**src/rtl/seven_seg_scan_ctrl_pkg.sv**
```systemverilog
// Shared definitions for the 7-segment scan controller: state encodings, anode-off level and a
// width helper.
package seven_seg_scan_ctrl_pkg;

  typedef enum logic [1:0] {
    StIdle  = 2'd0,
    StDrive = 2'd1,
    StBlank = 2'd2
  } scan_state_e;

  localparam logic AnodeOff = 1'b1;

  // Bits needed to index n values; never less than 1.
  function automatic int unsigned clog2(input int unsigned n);
    int unsigned r;
    r = 0;
    while ((64'd1 << r) < 64'(n)) r = r + 1;
    return (r == 0) ? 1 : r;
  endfunction

endpackage

```
**src/rtl/seven_seg_scan_ctrl_scan_prescaler.sv**
```systemverilog
// Loadable down-counter with terminal-count flag; times both the DRIVE and BLANK slots.
module scan_prescaler #(
  parameter int unsigned Width = 16
) (
  input  logic             clk,
  input  logic             rst,
  input  logic             load,
  input  logic [Width-1:0] loadVal,
  output logic             tc
);

  logic [Width-1:0] cntQ;

  always_ff @(posedge clk or posedge rst) begin
    if (rst) begin
      cntQ <= '0;
    end else if (load) begin
      cntQ <= loadVal;
    end else if (cntQ != '0) begin
      cntQ <= cntQ - 1'b1;
    end
  end

  assign tc = (cntQ == '0);

endmodule

```
**src/rtl/seven_seg_scan_ctrl.sv**
```systemverilog
// Time-multiplexed scan controller for a common-anode multi-digit 7-segment display.
// Optional macro LEADING_ZERO_BLANK_EN keeps leading-zero digits dark.
module seven_seg_scan_ctrl
  import seven_seg_scan_ctrl_pkg::*;
#(
  parameter int unsigned NUM_DIGITS   = 4,
  parameter int unsigned SCAN_DIV     = 50000,
  parameter int unsigned BLANK_CYCLES = 500
) (
  input  logic                           clk,
  input  logic                           rst,
  input  logic                           en,
  input  logic [4*NUM_DIGITS-1:0]        digits_bcd,
  input  logic [NUM_DIGITS-1:0]          dp_in,
  output logic [3:0]                     bcd_out,
  output logic                           dp_out,
  output logic [NUM_DIGITS-1:0]          anode,
  output logic [clog2(NUM_DIGITS)-1:0]   digit_idx,
  output logic                           scan_tick
);

  localparam int unsigned IdxW   = clog2(NUM_DIGITS);
  localparam int unsigned MaxCnt = (SCAN_DIV > BLANK_CYCLES) ? SCAN_DIV : BLANK_CYCLES;
  localparam int unsigned CntW   = clog2(MaxCnt + 1);
  localparam logic [CntW-1:0] DriveLoad = CntW'(SCAN_DIV - 1);
  localparam logic [CntW-1:0] BlankLoad = CntW'((BLANK_CYCLES > 0) ? BLANK_CYCLES - 1 : 0);
  localparam logic [IdxW-1:0] LastIdx = IdxW'(NUM_DIGITS - 1);
  localparam logic [NUM_DIGITS-1:0] AllOff = {NUM_DIGITS{AnodeOff}};

  scan_state_e           stateQ;
  logic                  tc, cntLoad;
  logic [CntW-1:0]       cntLoadVal;
  logic [IdxW-1:0]       idxNext, loadIdx;
  logic [3:0]            loadNib;
  logic                  loadDp;
  logic [NUM_DIGITS-1:0] loadAnode, hideMask;

  scan_prescaler #(
    .Width(CntW)
  ) u_prescaler (
    .clk    (clk),
    .rst    (rst),
    .load   (cntLoad),
    .loadVal(cntLoadVal),
    .tc     (tc)
  );

  always_comb begin
    idxNext = (digit_idx == LastIdx) ? '0 : digit_idx + 1'b1;
    case (stateQ)
      StDrive: loadIdx = idxNext;
      StBlank: loadIdx = digit_idx;
      default: loadIdx = '0;
    endcase
  end

`ifdef LEADING_ZERO_BLANK_EN
  // Digit i>0 is hidden when it and every more-significant nibble are zero.
  logic upperZero;
  always_comb begin
    upperZero = 1'b1;
    hideMask  = '0;
    for (int i = NUM_DIGITS - 1; i > 0; i--) begin
      upperZero   = upperZero & (digits_bcd[4*i +: 4] == 4'd0);
      hideMask[i] = upperZero;
    end
  end
`else
  assign hideMask = '0;
`endif

  always_comb begin
    loadNib   = '0;
    loadDp    = 1'b0;
    loadAnode = AllOff;
    for (int i = 0; i < NUM_DIGITS; i++) begin
      if (loadIdx == IdxW'(i)) begin
        loadNib      = digits_bcd[4*i +: 4];
        loadDp       = dp_in[i];
        loadAnode[i] = hideMask[i] ? AnodeOff : ~AnodeOff;
      end
    end
  end

  // Prescaler is reloaded on every slot boundary and held at zero while idle or disabled.
  always_comb begin
    cntLoad    = 1'b1;
    cntLoadVal = '0;
    if (en) begin
      case (stateQ)
        StIdle:  cntLoadVal = DriveLoad;
        StDrive: begin
          cntLoad    = tc;
          cntLoadVal = (BLANK_CYCLES > 0) ? BlankLoad : DriveLoad;
        end
        StBlank: begin
          cntLoad    = tc;
          cntLoadVal = DriveLoad;
        end
        default: cntLoadVal = '0;
      endcase
    end
  end

  always_ff @(posedge clk or posedge rst) begin
    if (rst) begin
      stateQ    <= StIdle;
      anode     <= AllOff;
      bcd_out   <= '0;
      dp_out    <= 1'b0;
      digit_idx <= '0;
      scan_tick <= 1'b0;
    end else begin
      scan_tick <= 1'b0;
      if (!en) begin
        stateQ    <= StIdle;
        anode     <= AllOff;
        digit_idx <= '0;
      end else begin
        case (stateQ)
          StIdle: begin
            bcd_out   <= loadNib;
            dp_out    <= loadDp;
            anode     <= loadAnode;
            digit_idx <= '0;
            stateQ    <= StDrive;
          end
          StDrive: begin
            if (tc) begin
              scan_tick <= 1'b1;
              digit_idx <= idxNext;
              if (BLANK_CYCLES == 0) begin
                bcd_out <= loadNib;
                dp_out  <= loadDp;
                anode   <= loadAnode;
              end else begin
                anode  <= AllOff;
                stateQ <= StBlank;
              end
            end
          end
          StBlank: begin
            if (tc) begin
              bcd_out <= loadNib;
              dp_out  <= loadDp;
              anode   <= loadAnode;
              stateQ  <= StDrive;
            end
          end
          default: stateQ <= StIdle;
        endcase
      end
    end
  end

  anodeOneHot: assert property (@(posedge clk) disable iff (rst) $onehot0(~anode));

endmodule

```
**config.mk**
```make
export PLATFORM = asap7
export DESIGN_NAME = seven_seg_scan_ctrl
export DESIGN_NICKNAME = d
export VERILOG_FILES = /design/src/rtl/seven_seg_scan_ctrl_pkg.sv /design/src/rtl/seven_seg_scan_ctrl_scan_prescaler.sv /design/src/rtl/seven_seg_scan_ctrl.sv
export SDC_FILE = /design/constraint.sdc
export NUM_CORES = 1
export LEC_CHECK = 0
export ABC_AREA = 1
export BUFFER_PORTS_ARGS = -buffer_cell BUFx2_ASAP7_75t_R
export CAP_MARGIN = 5
export CORE_UTILIZATION = 50
export CORNER = BC
export DETAILED_ROUTE_END_ITERATION = 16
export PLACE_DENSITY_LB_ADDON = 0.12
export SLEW_MARGIN = 20
export SYNTH_ARGS = -nofsm -noshare
export SYNTH_HDL_FRONTEND = slang
export SYNTH_SLANG_ARGS = --single-unit
```
**constraint.sdc**
```tcl
# times in ps, capacitances in fF
create_clock -name clk -period 220 [get_ports clk]
set_clock_uncertainty 20 [all_clocks]
set_input_delay 44 -clock clk [delete_from_list [all_inputs] [get_ports clk]]
set_output_delay 44 -clock clk [all_outputs]
set_load 1 [all_outputs]
```
==> metrics.cfg, run 1 <==
[grt]
grt_pass1_vias=2083
grt_usage_pct=7.75
grt_pass1_wl_microns=885
grt_overflow_total=0
grt_max_degree=15

[layout]
syn_to_final_growth_pct=27.8
antennaDiodeCount=0
fin_nets=333
instances_no_fill=367
drive_gt1_share_pct=33.8
final_area_sq_um=37.8

[place]
io_buffers=34
dpl_worst_slack_ps=0.266
dpl_cell_area_sq_um=36.5
dpl.hpwl_microns=438
place_congestion=0.551
dp_cells=354

[floorplan]
start_util_pct=51.3
fp.dieArea_sq_um=93.8
die_y_microns=9.69
num_rows=28
core_area_sq_um=57.6
die_w_microns=9.69
io_pins=35

[setup_path]
end_kind=register
r2r_slack_ps=4
crit_type=reg -> reg
worstPathMaxFanout=7
worstPathArrival_ps=220
required_ps=224
critPathLaunchType=register

[sta]
maxSlewViolCount=0
layout_setup_ws_ps=3.83
fmax_ghz=4.63
fin_crit_ps=216
finalHoldViolations=0
worst_slew_pin_slew_ps=67.1
relSlewSlack_pct=79.0
finalSetupViolCount=0
timing.final.crit_share_pct=98.3
rsz0062_at_grt=true

[logic_synthesis]
synth_area_sq_um=29.5
synth_commonest_cells=NAND2x1, INVx1, DFFASRHQNx1, OAI21x1, AO21x1
synth_top_area_share_pct=38.5
synth_area_leaders=DFFASRHQNx1, NAND2x1, OAI21x1
ys_seq_area_share_pct=38.5
synth_cells=217
synthArstFlopShare_pct=100
yosys_warnings=1
synth_seq_cells=30
synthMostInstantiatedCell=NAND2x1
synth_ff_type=DFFASRHQNx1
synth_area_leader_cell=DFFASRHQNx1
synth.distinct_cells=27
syn_area_per_cell_sq_um=0.136

[clock_tree]
htree_num_levels=2
cts-root-buf=BUFx2
clkLatencyLatePin_ps=37
numCtsBuffers=5
cts_tree=built
post_cts_resized=0
path_clk_slew_ps=23
clock_path_buffers=2
clock-sinks=30

[drt]
drt_wl_total_microns=523
dr_wl_m3_microns=257
wire_per_inst_microns=1.43
wl_m2_microns=196
dr.pass1.iters=3
viasPerCell=5.77
detail-route-antenna-nets=0
dr_wl_m4_microns=43
post-route-drc-count=0
drtIter0Drc=17
vias=2117

[pwr]
ir_worst_vdd_mv=6.57
power_density_nw_per_um2=34800
power.leakage_nw=20.6

[min_path]
min_path_type=in -> async

[job]
maxCapViolCount=0

[outcome]
status=complete, no violations

[cells in the final DEF, fill, tap and decap left out, types with 2 or more instances in the layout]
master,count
AND2x2,9
AND3x1,3
AND5x1,2
AO21x1,13
AOI21x1,11
BUFx2,40
BUFx3,26
DFFASRHQNx1,30
INVx1,30
INVx2,4
NAND2x1,35
NAND2x2,6
NAND3x1,11
NOR2x1,9
NOR3x1,3
OA21x2,3
OAI21x1,27
OR2x2,2
TIEHIx1,30
XNOR2x2,5
XOR2x2,2
[worst max-delay path, stage by stage (launching register included)]
cell and delay (ps):
DFFASRHQNx1 49, NAND2x1 18, NOR2x1 16, NAND2x1 18, OAI21x1 23, NAND2x2 31, NAND2x1 12, NAND2x1 12
[state kept, by name, indices dropped and copies added (netlist names)]
register / cells
bcd_out: 4
stateQ: 2
anode: 4
scan_tick: 1
dp_out: 1
u_prescaler.cntQ: 16
digit_idx: 2
[metrics by stage]
| step | utilization, % | power (mW) | TNS, ps | hold slack [ps] |
|---|---|---|---|---|
| 2_1_floorplan | - | 0.995 | -175 | 26.6 |
| 3_3_place_gp | 63.4 | 1.14 | 0 | 26.1 |
| 3_5_place_dp | 63.4 | 1.14 | 0 | 26.5 |
| 4_1_cts | 65.5 | 1.32 | 0 | 9.06 |
| 5_1_grt | 65.6 | 1.37 | -5.16 | 7.45 |
| 6_report | 65.6 | 1.32 | 0 | 9.00 |
[per-layer routing]
metal  vias to the layer above  share of wire [%]  track usage (%)
M1                         845                  -                -
M2                        1149                 37             15.9
M3                          96                 49             16.4
M4                          27                8.2             2.57
M5                           0                5.0             2.82
M6                           0                  0                0
M7                           -                  0                0
[final cells by class]
cell class	instances	area [sq um]
fillers	341	19.8
multi-input cells	145	15.9
flip-flops and latches	30	11.4
repair buffers	61	4.83
inverters	37	1.84
well taps	56	1.63
tie cells	30	1.31
clock buffers	7	0.773
clock inverters	1	0.0875
[kinds of logic (layout without fill, tap and decap cells)]
| kind of cell | after synthesis | in the layout | share of synthesized area (%) |
|---|---|---|---|
| other | 1 | 30 | 0.148 |
| xor gates and xnor gates | 7 | 7 | 3.80 |
| DFF | 30 | 30 | 38.5 |
| and+or+nand+nor | 84 | 84 | 29.8 |
| buffers and inverters | 41 | 106 | 7.85 |
| AOI/OAI and AO/OA | 54 | 54 | 19.9 |
[timing repair]
item	CTS	global route
endpoints found under the setup margin	10	9
pin swaps	1	4
hold buffers	1	0
endpoints found under the hold margin	3	0
setup buffers	3	1
[report_power, final]
part           switching (mW)  internal [mW]
Clock                  0.0754         0.0843
Sequential             0.0522          0.282
Combinational           0.469          0.353
Total                   0.596          0.719
[worst paths after layout]
path	from	endpoint	cells after the start
min	rst	bcd_out[1]	3
max reg2reg	u_prescaler.cntQ[9]	bcd_out[1]	7
max	u_prescaler.cntQ[9]	bcd_out[1]	7
max in group asynchronous	rst	u_prescaler.cntQ[4]	4
min reg2reg	anode[2]	anode[2]	3
min in group clk	dp_in[3]	dp_out	4
Note: power is estimated with default switching activity, not from simulation.
==> inputs of run 2 (changes only) <==
CORE_UTILIZATION = 53   (was 50)
CTS_BUF_LIST = BUFx4_ASAP7_75t_R   (was default)
==> metrics.cfg, run 2 (same netlist as run 1, synthesis figures left out) <==
[grt]
grt_pass1_wl_microns=838  ; -5.3%
grt_usage_pct=7.48  ; -0.28 points
grt_overflow_total=0  ; unchanged
grt_max_degree=13  ; -2
grt_pass1_vias=1963  ; -5.8%

[setup_path]
crit_type=reg -> reg
cpPeakStageDelay_ps=44  ; -5 ps
r2r_slack_ps=4  ; about the same
cp_top_family=compound AO/OA/AOI/OAI gates
cp_slowest_cell=DFFASRHQNx1
worstPathArrival_ps=223  ; +3 ps
cp_cell_sequence=BUFx3 > INVx5 > NAND2x2 > AO21x1 > INVx1 > OAI21x1 > NAND2x2 > INVx6 > AOI21x1
reg2reg_from=stateQ[0]
required_ps=227  ; +3 ps
rr_endpoint=dp_out
worstPathMaxFanout=8  ; +1
end_kind=register
crit_top_cell=NAND2x2
r2r_cells=9  ; +2
path_buf_inv=4  ; +4
critPathLaunchType=register

[place]
dpl_cell_area_sq_um=36.3  ; -0.40%
dpl.hpwl_microns=417  ; -4.7%
dp_cells=351  ; -0.85%
place_congestion=0.535  ; -2.9%
io_buffers=34  ; unchanged

[pwr]
sw_frac_of_total_pct=46.0  ; +0.62 points
power.leakage_nw=20.9  ; +1.4%
p_comb_share_pct=63.9  ; +1.4 points
power_switching_mw=0.602  ; +1.0%
p_int_mw=0.708  ; -1.4%
power_frac_clock_pct=10.5  ; -1.6 points
ir_worst_vdd_mv=6.33  ; -3.7%
power_density_nw_per_um2=34500  ; -0.93%
pwr-share-seq_pct=25.6  ; +0.2 points

[layout]
fill_cells=325  ; -4.7%
largest_reg_flops=16  ; unchanged
regMostFlops=u_prescaler.cntQ
fin_nets=337  ; +1.2%
drive_gt1_share_pct=34.9  ; +1.2 points
syn_to_final_growth_pct=28.6
fin_util_pct=70.5  ; +4.8 points
reg_top3=u_prescaler.cntQ: 16 flops, anode: 4 flops, bcd_out: 4 flops
instances_no_fill=369  ; +0.54%
final_area_sq_um=38.0  ; +0.62%
layout_common_cells=NAND2x1, BUFx2, DFFASRHQNx1, TIEHIx1
multiInputGateArea_sq_um=15.9  ; unchanged
antennaDiodeCount=0  ; unchanged
regArea_sq_um=11.4  ; unchanged

[drt]
dr.pass1.iters=2  ; -1
vias=2092  ; -1.2%
drtIter0Drc=16  ; -1
post-route-drc-count=0  ; unchanged
wire_per_inst_microns=1.38  ; -3.4%
viasPerCell=5.67  ; -1.7%
drt_wl_total_microns=508  ; -2.9%
detail-route-antenna-nets=0  ; unchanged

[sta]
fin_crit_ps=216  ; +0.00944 ps
worst_slew_pin_slew_ps=63.8  ; -3.23 ps
finalHoldViolations=0  ; unchanged
relSlewSlack_pct=80.1  ; +1.0 points
fmax_ghz=4.63  ; about the same
hold_slack_ps=6.34  ; -2.67 ps
rsz0062_at_grt=true
timing.final.crit_share_pct=98.3  ; about the same
finalSetupViolCount=0  ; unchanged
maxSlewViolCount=0  ; unchanged

[min_path]
min_path_type=in -> async

[clock_tree]
clkLatencyLatePin_ps=41  ; +3 ps
clock-sinks=30  ; unchanged
cts_tree=built
numCtsBuffers=5  ; unchanged
htree_num_levels=2  ; unchanged
path_clk_slew_ps=15  ; -8 ps
cts-root-buf=BUFx4
clock_path_buffers=2  ; unchanged

[floorplan]
core_area_sq_um=53.9  ; -6.3%
io_pins=35  ; unchanged
die_y_microns=9.47  ; -2.3%
start_util_pct=54.8  ; +3.5 points
die_w_microns=9.47  ; -2.3%
fp.dieArea_sq_um=89.6  ; -4.5%
num_rows=27  ; -3.6%

[job]
maxCapViolCount=0  ; unchanged

[outcome]
status=complete, no violations

-- run 2: what timing repair did --
action | CTS | global route
setup buffers | 2 | 7
endpoints found under the setup margin | 6 | 12
hold endpoints to repair | 3 | 0
resized for setup | 0 | 2
hold buffers | 1 | 0
pin swaps | 0 | 7
-- run 2: metal layers --
metal	global-route usage, %	vias to the layer above	wire length (microns)
M1	-	853	-
M3	14.8	88	248
M2	16.0	1125	197
M5	3.00	0	23
M4	2.82	26	38
M6	0	0	0
M7	0	-	0
-- run 2: worst max-delay path by stage --
| stage | to | slack (ps) | cells after the start | startpoint |
|---|---|---|---|---|
| detailed placement | u_prescaler.cntQ[8] | 0.6 | 8 | stateQ[0] |
| global placement | u_prescaler.cntQ[8] | 3 | 8 | stateQ[0] |
| global route | dp_out | -2 | 7 | u_prescaler.cntQ[14] |
| finish | dp_out | 4 | 9 | stateQ[0] |
| floorplan | dp_out | -12 | 8 | stateQ[1] |
| CTS | bcd_out[0] | 2 | 8 | u_prescaler.cntQ[8] |
-- run 2: layout make-up --
class / count / area share, %
clock buffers: 5 / 1.34
clock inverters: 3 / 0.537
inverters: 37 / 4.91
multi-input cells: 145 / 41.9
flip-flops and latches: 30 / 29.9
well taps: 54 / 4.14
tie cells: 30 / 3.45
repair buffers: 65 / 13.8
-- run 2: through the flow --
| stage | power [mW] | TNS [ps] | worst slack [ps] |
|---|---|---|---|
| after CTS | 1.29 | 0 | 2.18 |
| after global placement | 1.14 | 0 | 2.84 |
| after detailed placement | 1.14 | 0 | 0.576 |
| final | 1.31 | 0 | 3.82 |
| after global routing | 1.36 | -2.47 | -2.15 |
| after floorplan | 0.995 | -175 | -12.0 |
-- run 2: power by group through the flow --
stage | Sequential (mW) | Clock, mW | Combinational [mW]
after floorplan | 0.340 | 0 | 0.655
after global placement | 0.346 | 0 | 0.791
after detailed placement | 0.346 | 0 | 0.794
after CTS | 0.335 | 0.138 | 0.814
after global routing | 0.339 | 0.145 | 0.874
final | 0.336 | 0.137 | 0.838
-- run 2: worst reg2reg max path, stage by stage (launching register included) --
cell	delay [ps]
DFFASRHQNx1	44
BUFx3	19
INVx5	7
NAND2x2	6
AO21x1	14
INVx1	8
OAI21x1	25
NAND2x2	34
INVx6	15
AOI21x1	11
==> inputs of run 3 (changes only) <==
clock period = 190 ps   (was 220 ps; I/O delays follow)
==> metrics.cfg, run 3 (same netlist as run 1, synthesis figures left out) <==
[setup_path]
crit_type=reg -> reg
crit_path_end=u_prescaler.cntQ[2]
path_buf_inv=4  ; unchanged
worstPathMaxFanout=8  ; unchanged
path_depth=9  ; unchanged
rr_endpoint=u_prescaler.cntQ[2]
r2r_slack_ps=-19  ; -23 ps
critPathLaunchType=register
cpPeakStageDelay_ps=43  ; about the same
worstPathArrival_ps=226  ; +3 ps
cp_top_family=compound AO/OA/AOI/OAI gates
required_ps=207  ; -20 ps
cp_cell_sequence=BUFx6f > INVx5 > NAND2x2 > AO21x1 > INVx1 > OAI21x1 > NAND2x2 > INVx6 > AO21x1
r2r_cells=9  ; unchanged
reg2reg_from=stateQ[0]
cp_slowest_cell=DFFASRHQNx1
end_kind=register
crit_start=stateQ[0]

[sta]
layout_setup_ws_ps=-19.3  ; -23.1 ps
maxSlewViolCount=0  ; unchanged
fin_crit_ps=209  ; -6.92 ps
fmax_ghz=4.78  ; +3.3%
relSlewSlack_pct=77.4  ; -2.6 points
worst_slew_pin_slew_ps=72.3  ; +8.42 ps
rsz0062_at_grt=true
finalSetupViolCount=27  ; +27
timing.final.crit_share_pct=110  ; +12 points
finalHoldViolations=0  ; unchanged
fin_tns_setup_ps=-313  ; -313 ps

[floorplan]
num_rows=27  ; unchanged
core_area_sq_um=53.9  ; unchanged
io_pins=35  ; unchanged
die_y_microns=9.47  ; unchanged
fp.dieArea_sq_um=89.6  ; unchanged
die_w_microns=9.47  ; unchanged
start_util_pct=54.8  ; unchanged

[drt]
dr_wl_m4_microns=42  ; +11%
detail-route-antenna-nets=0  ; unchanged
post-route-drc-count=0  ; unchanged
drtIter0Drc=10  ; -6
vias=2247  ; +7.4%
wl_m2_microns=216  ; +9.6%
viasPerCell=5.58  ; -1.7%
drt_wl_total_microns=566  ; +11%
dr_wl_m3_microns=286  ; +15%
dr.pass1.iters=3  ; +1
wire_per_inst_microns=1.40  ; +2.0%

[clock_tree]
htree_num_levels=2  ; unchanged
clkLatencyLatePin_ps=41  ; about the same
cts-root-buf=BUFx4
numCtsBuffers=5  ; unchanged
cts_tree=built
clock_path_buffers=2  ; unchanged
path_clk_slew_ps=15  ; about the same
clock-sinks=30  ; unchanged

[place]
place_congestion=0.543  ; +1.5%
io_buffers=34  ; unchanged
dp_cells=379  ; +8.0%
dpl.hpwl_microns=458  ; +9.8%

[layout]
layout_commonest_cell=BUFx3
fin_nets=371  ; +10%
reg_top3=u_prescaler.cntQ: 16 flops, anode: 4 flops, bcd_out: 4 flops
syn_to_final_growth_pct=40.5
drive_gt1_share_pct=41.5  ; +6.6 points
layout_common_cells=BUFx3, NAND2x1, BUFx2
fin_util_pct=76.9  ; +6.5 points
largest_reg_flops=16  ; unchanged
fill_cells=286  ; -12%
instances_no_fill=403  ; +9.2%
antennaDiodeCount=0  ; unchanged
regMostFlops=u_prescaler.cntQ

[grt]
grt_max_degree=13  ; unchanged
grt_overflow_total=0  ; unchanged
grt_usage_pct=8.83  ; +1.4 points
grt_pass1_vias=2306  ; +17%
grt_pass1_wl_microns=994  ; +19%

[outcome]
status=finished with violations
violations=negative setup slack

[job]
maxCapViolCount=0  ; unchanged

[pwr]
power.leakage_nw=25.1  ; +20%
power_density_nw_per_um2=41000  ; +19%
ir_worst_vdd_mv=8.82  ; +39%
p_total_mw=1.70  ; +30%

[min_path]
min_path_type=in -> reg
hold_depth=4

==> run 3: through the flow <==
| step | area (sq um) | setup slack, ps | hold WS, ps |
|---|---|---|---|
| after floorplan | 31.0 | -42.0 | 26.6 |
| after detailed placement | 38.9 | -18.1 | 26.4 |
| after global placement | 38.9 | -15.0 | 26.3 |
| after CTS | 41.1 | -18.3 | 0.294 |
| final | 41.5 | -19.3 | 0.940 |
| after global routing | 41.5 | -25.2 | 0.219 |
==> run 3: worst min path at each step <==
stage,from,endpoint
2_1_floorplan,bcd_out[0],bcd_out[0]
4_1_cts,dp_in[3],dp_out
3_5_place_dp,anode[1],anode[1]
6_report,dp_in[3],dp_out
5_1_grt,dp_in[3],dp_out
3_3_place_gp,anode[3],anode[3]
==> run 3: area by class of cell <==
cell class | instances | area [sq um] | area share [%]
inverters | 37 | 1.85 | 4.46
clock inverters | 3 | 0.190 | 0.457
well taps | 54 | 1.57 | 3.79
flip-flops and latches | 30 | 11.4 | 27.4
repair buffers | 99 | 8.65 | 20.8
clock buffers | 5 | 0.510 | 1.23
multi-input cells | 145 | 16.0 | 38.7
tie cells | 30 | 1.31 | 3.16
==> run 3: worst min-delay path: cells and delay by family <==
kind / cells / cell delay [ps]
AND/OR/NAND/NOR: 1 / 12
buffers and inverters: 1 / 11
AO/OA/AOI/OAI: 2 / 13
==> run 3: repair_timing <==
item,CTS,global route
endpoints found under the setup margin,28,30
gates resized for setup,9,3
pin swaps,13,7
hold endpoints to repair,7,0
setup buffers,12,3
hold buffers,1,0
==> run 3: power by group <==
group | total [mW] | internal, mW | switching (mW)
combinational | 1.17 | 0.564 | 0.605
sequential | 0.376 | 0.327 | 0.0487
clock | 0.158 | 0.0690 | 0.0889
==> run 3: per-layer routing <==
layer  up-vias  global-route usage, %  share of wire, %
M6           0                      0                 0
M4          27                   2.78               7.4
M5           0                   3.00               3.5
M7           -                      0                 0
M3          91                   18.5                51
M2        1208                   18.6                38
M1         921                      -                 -
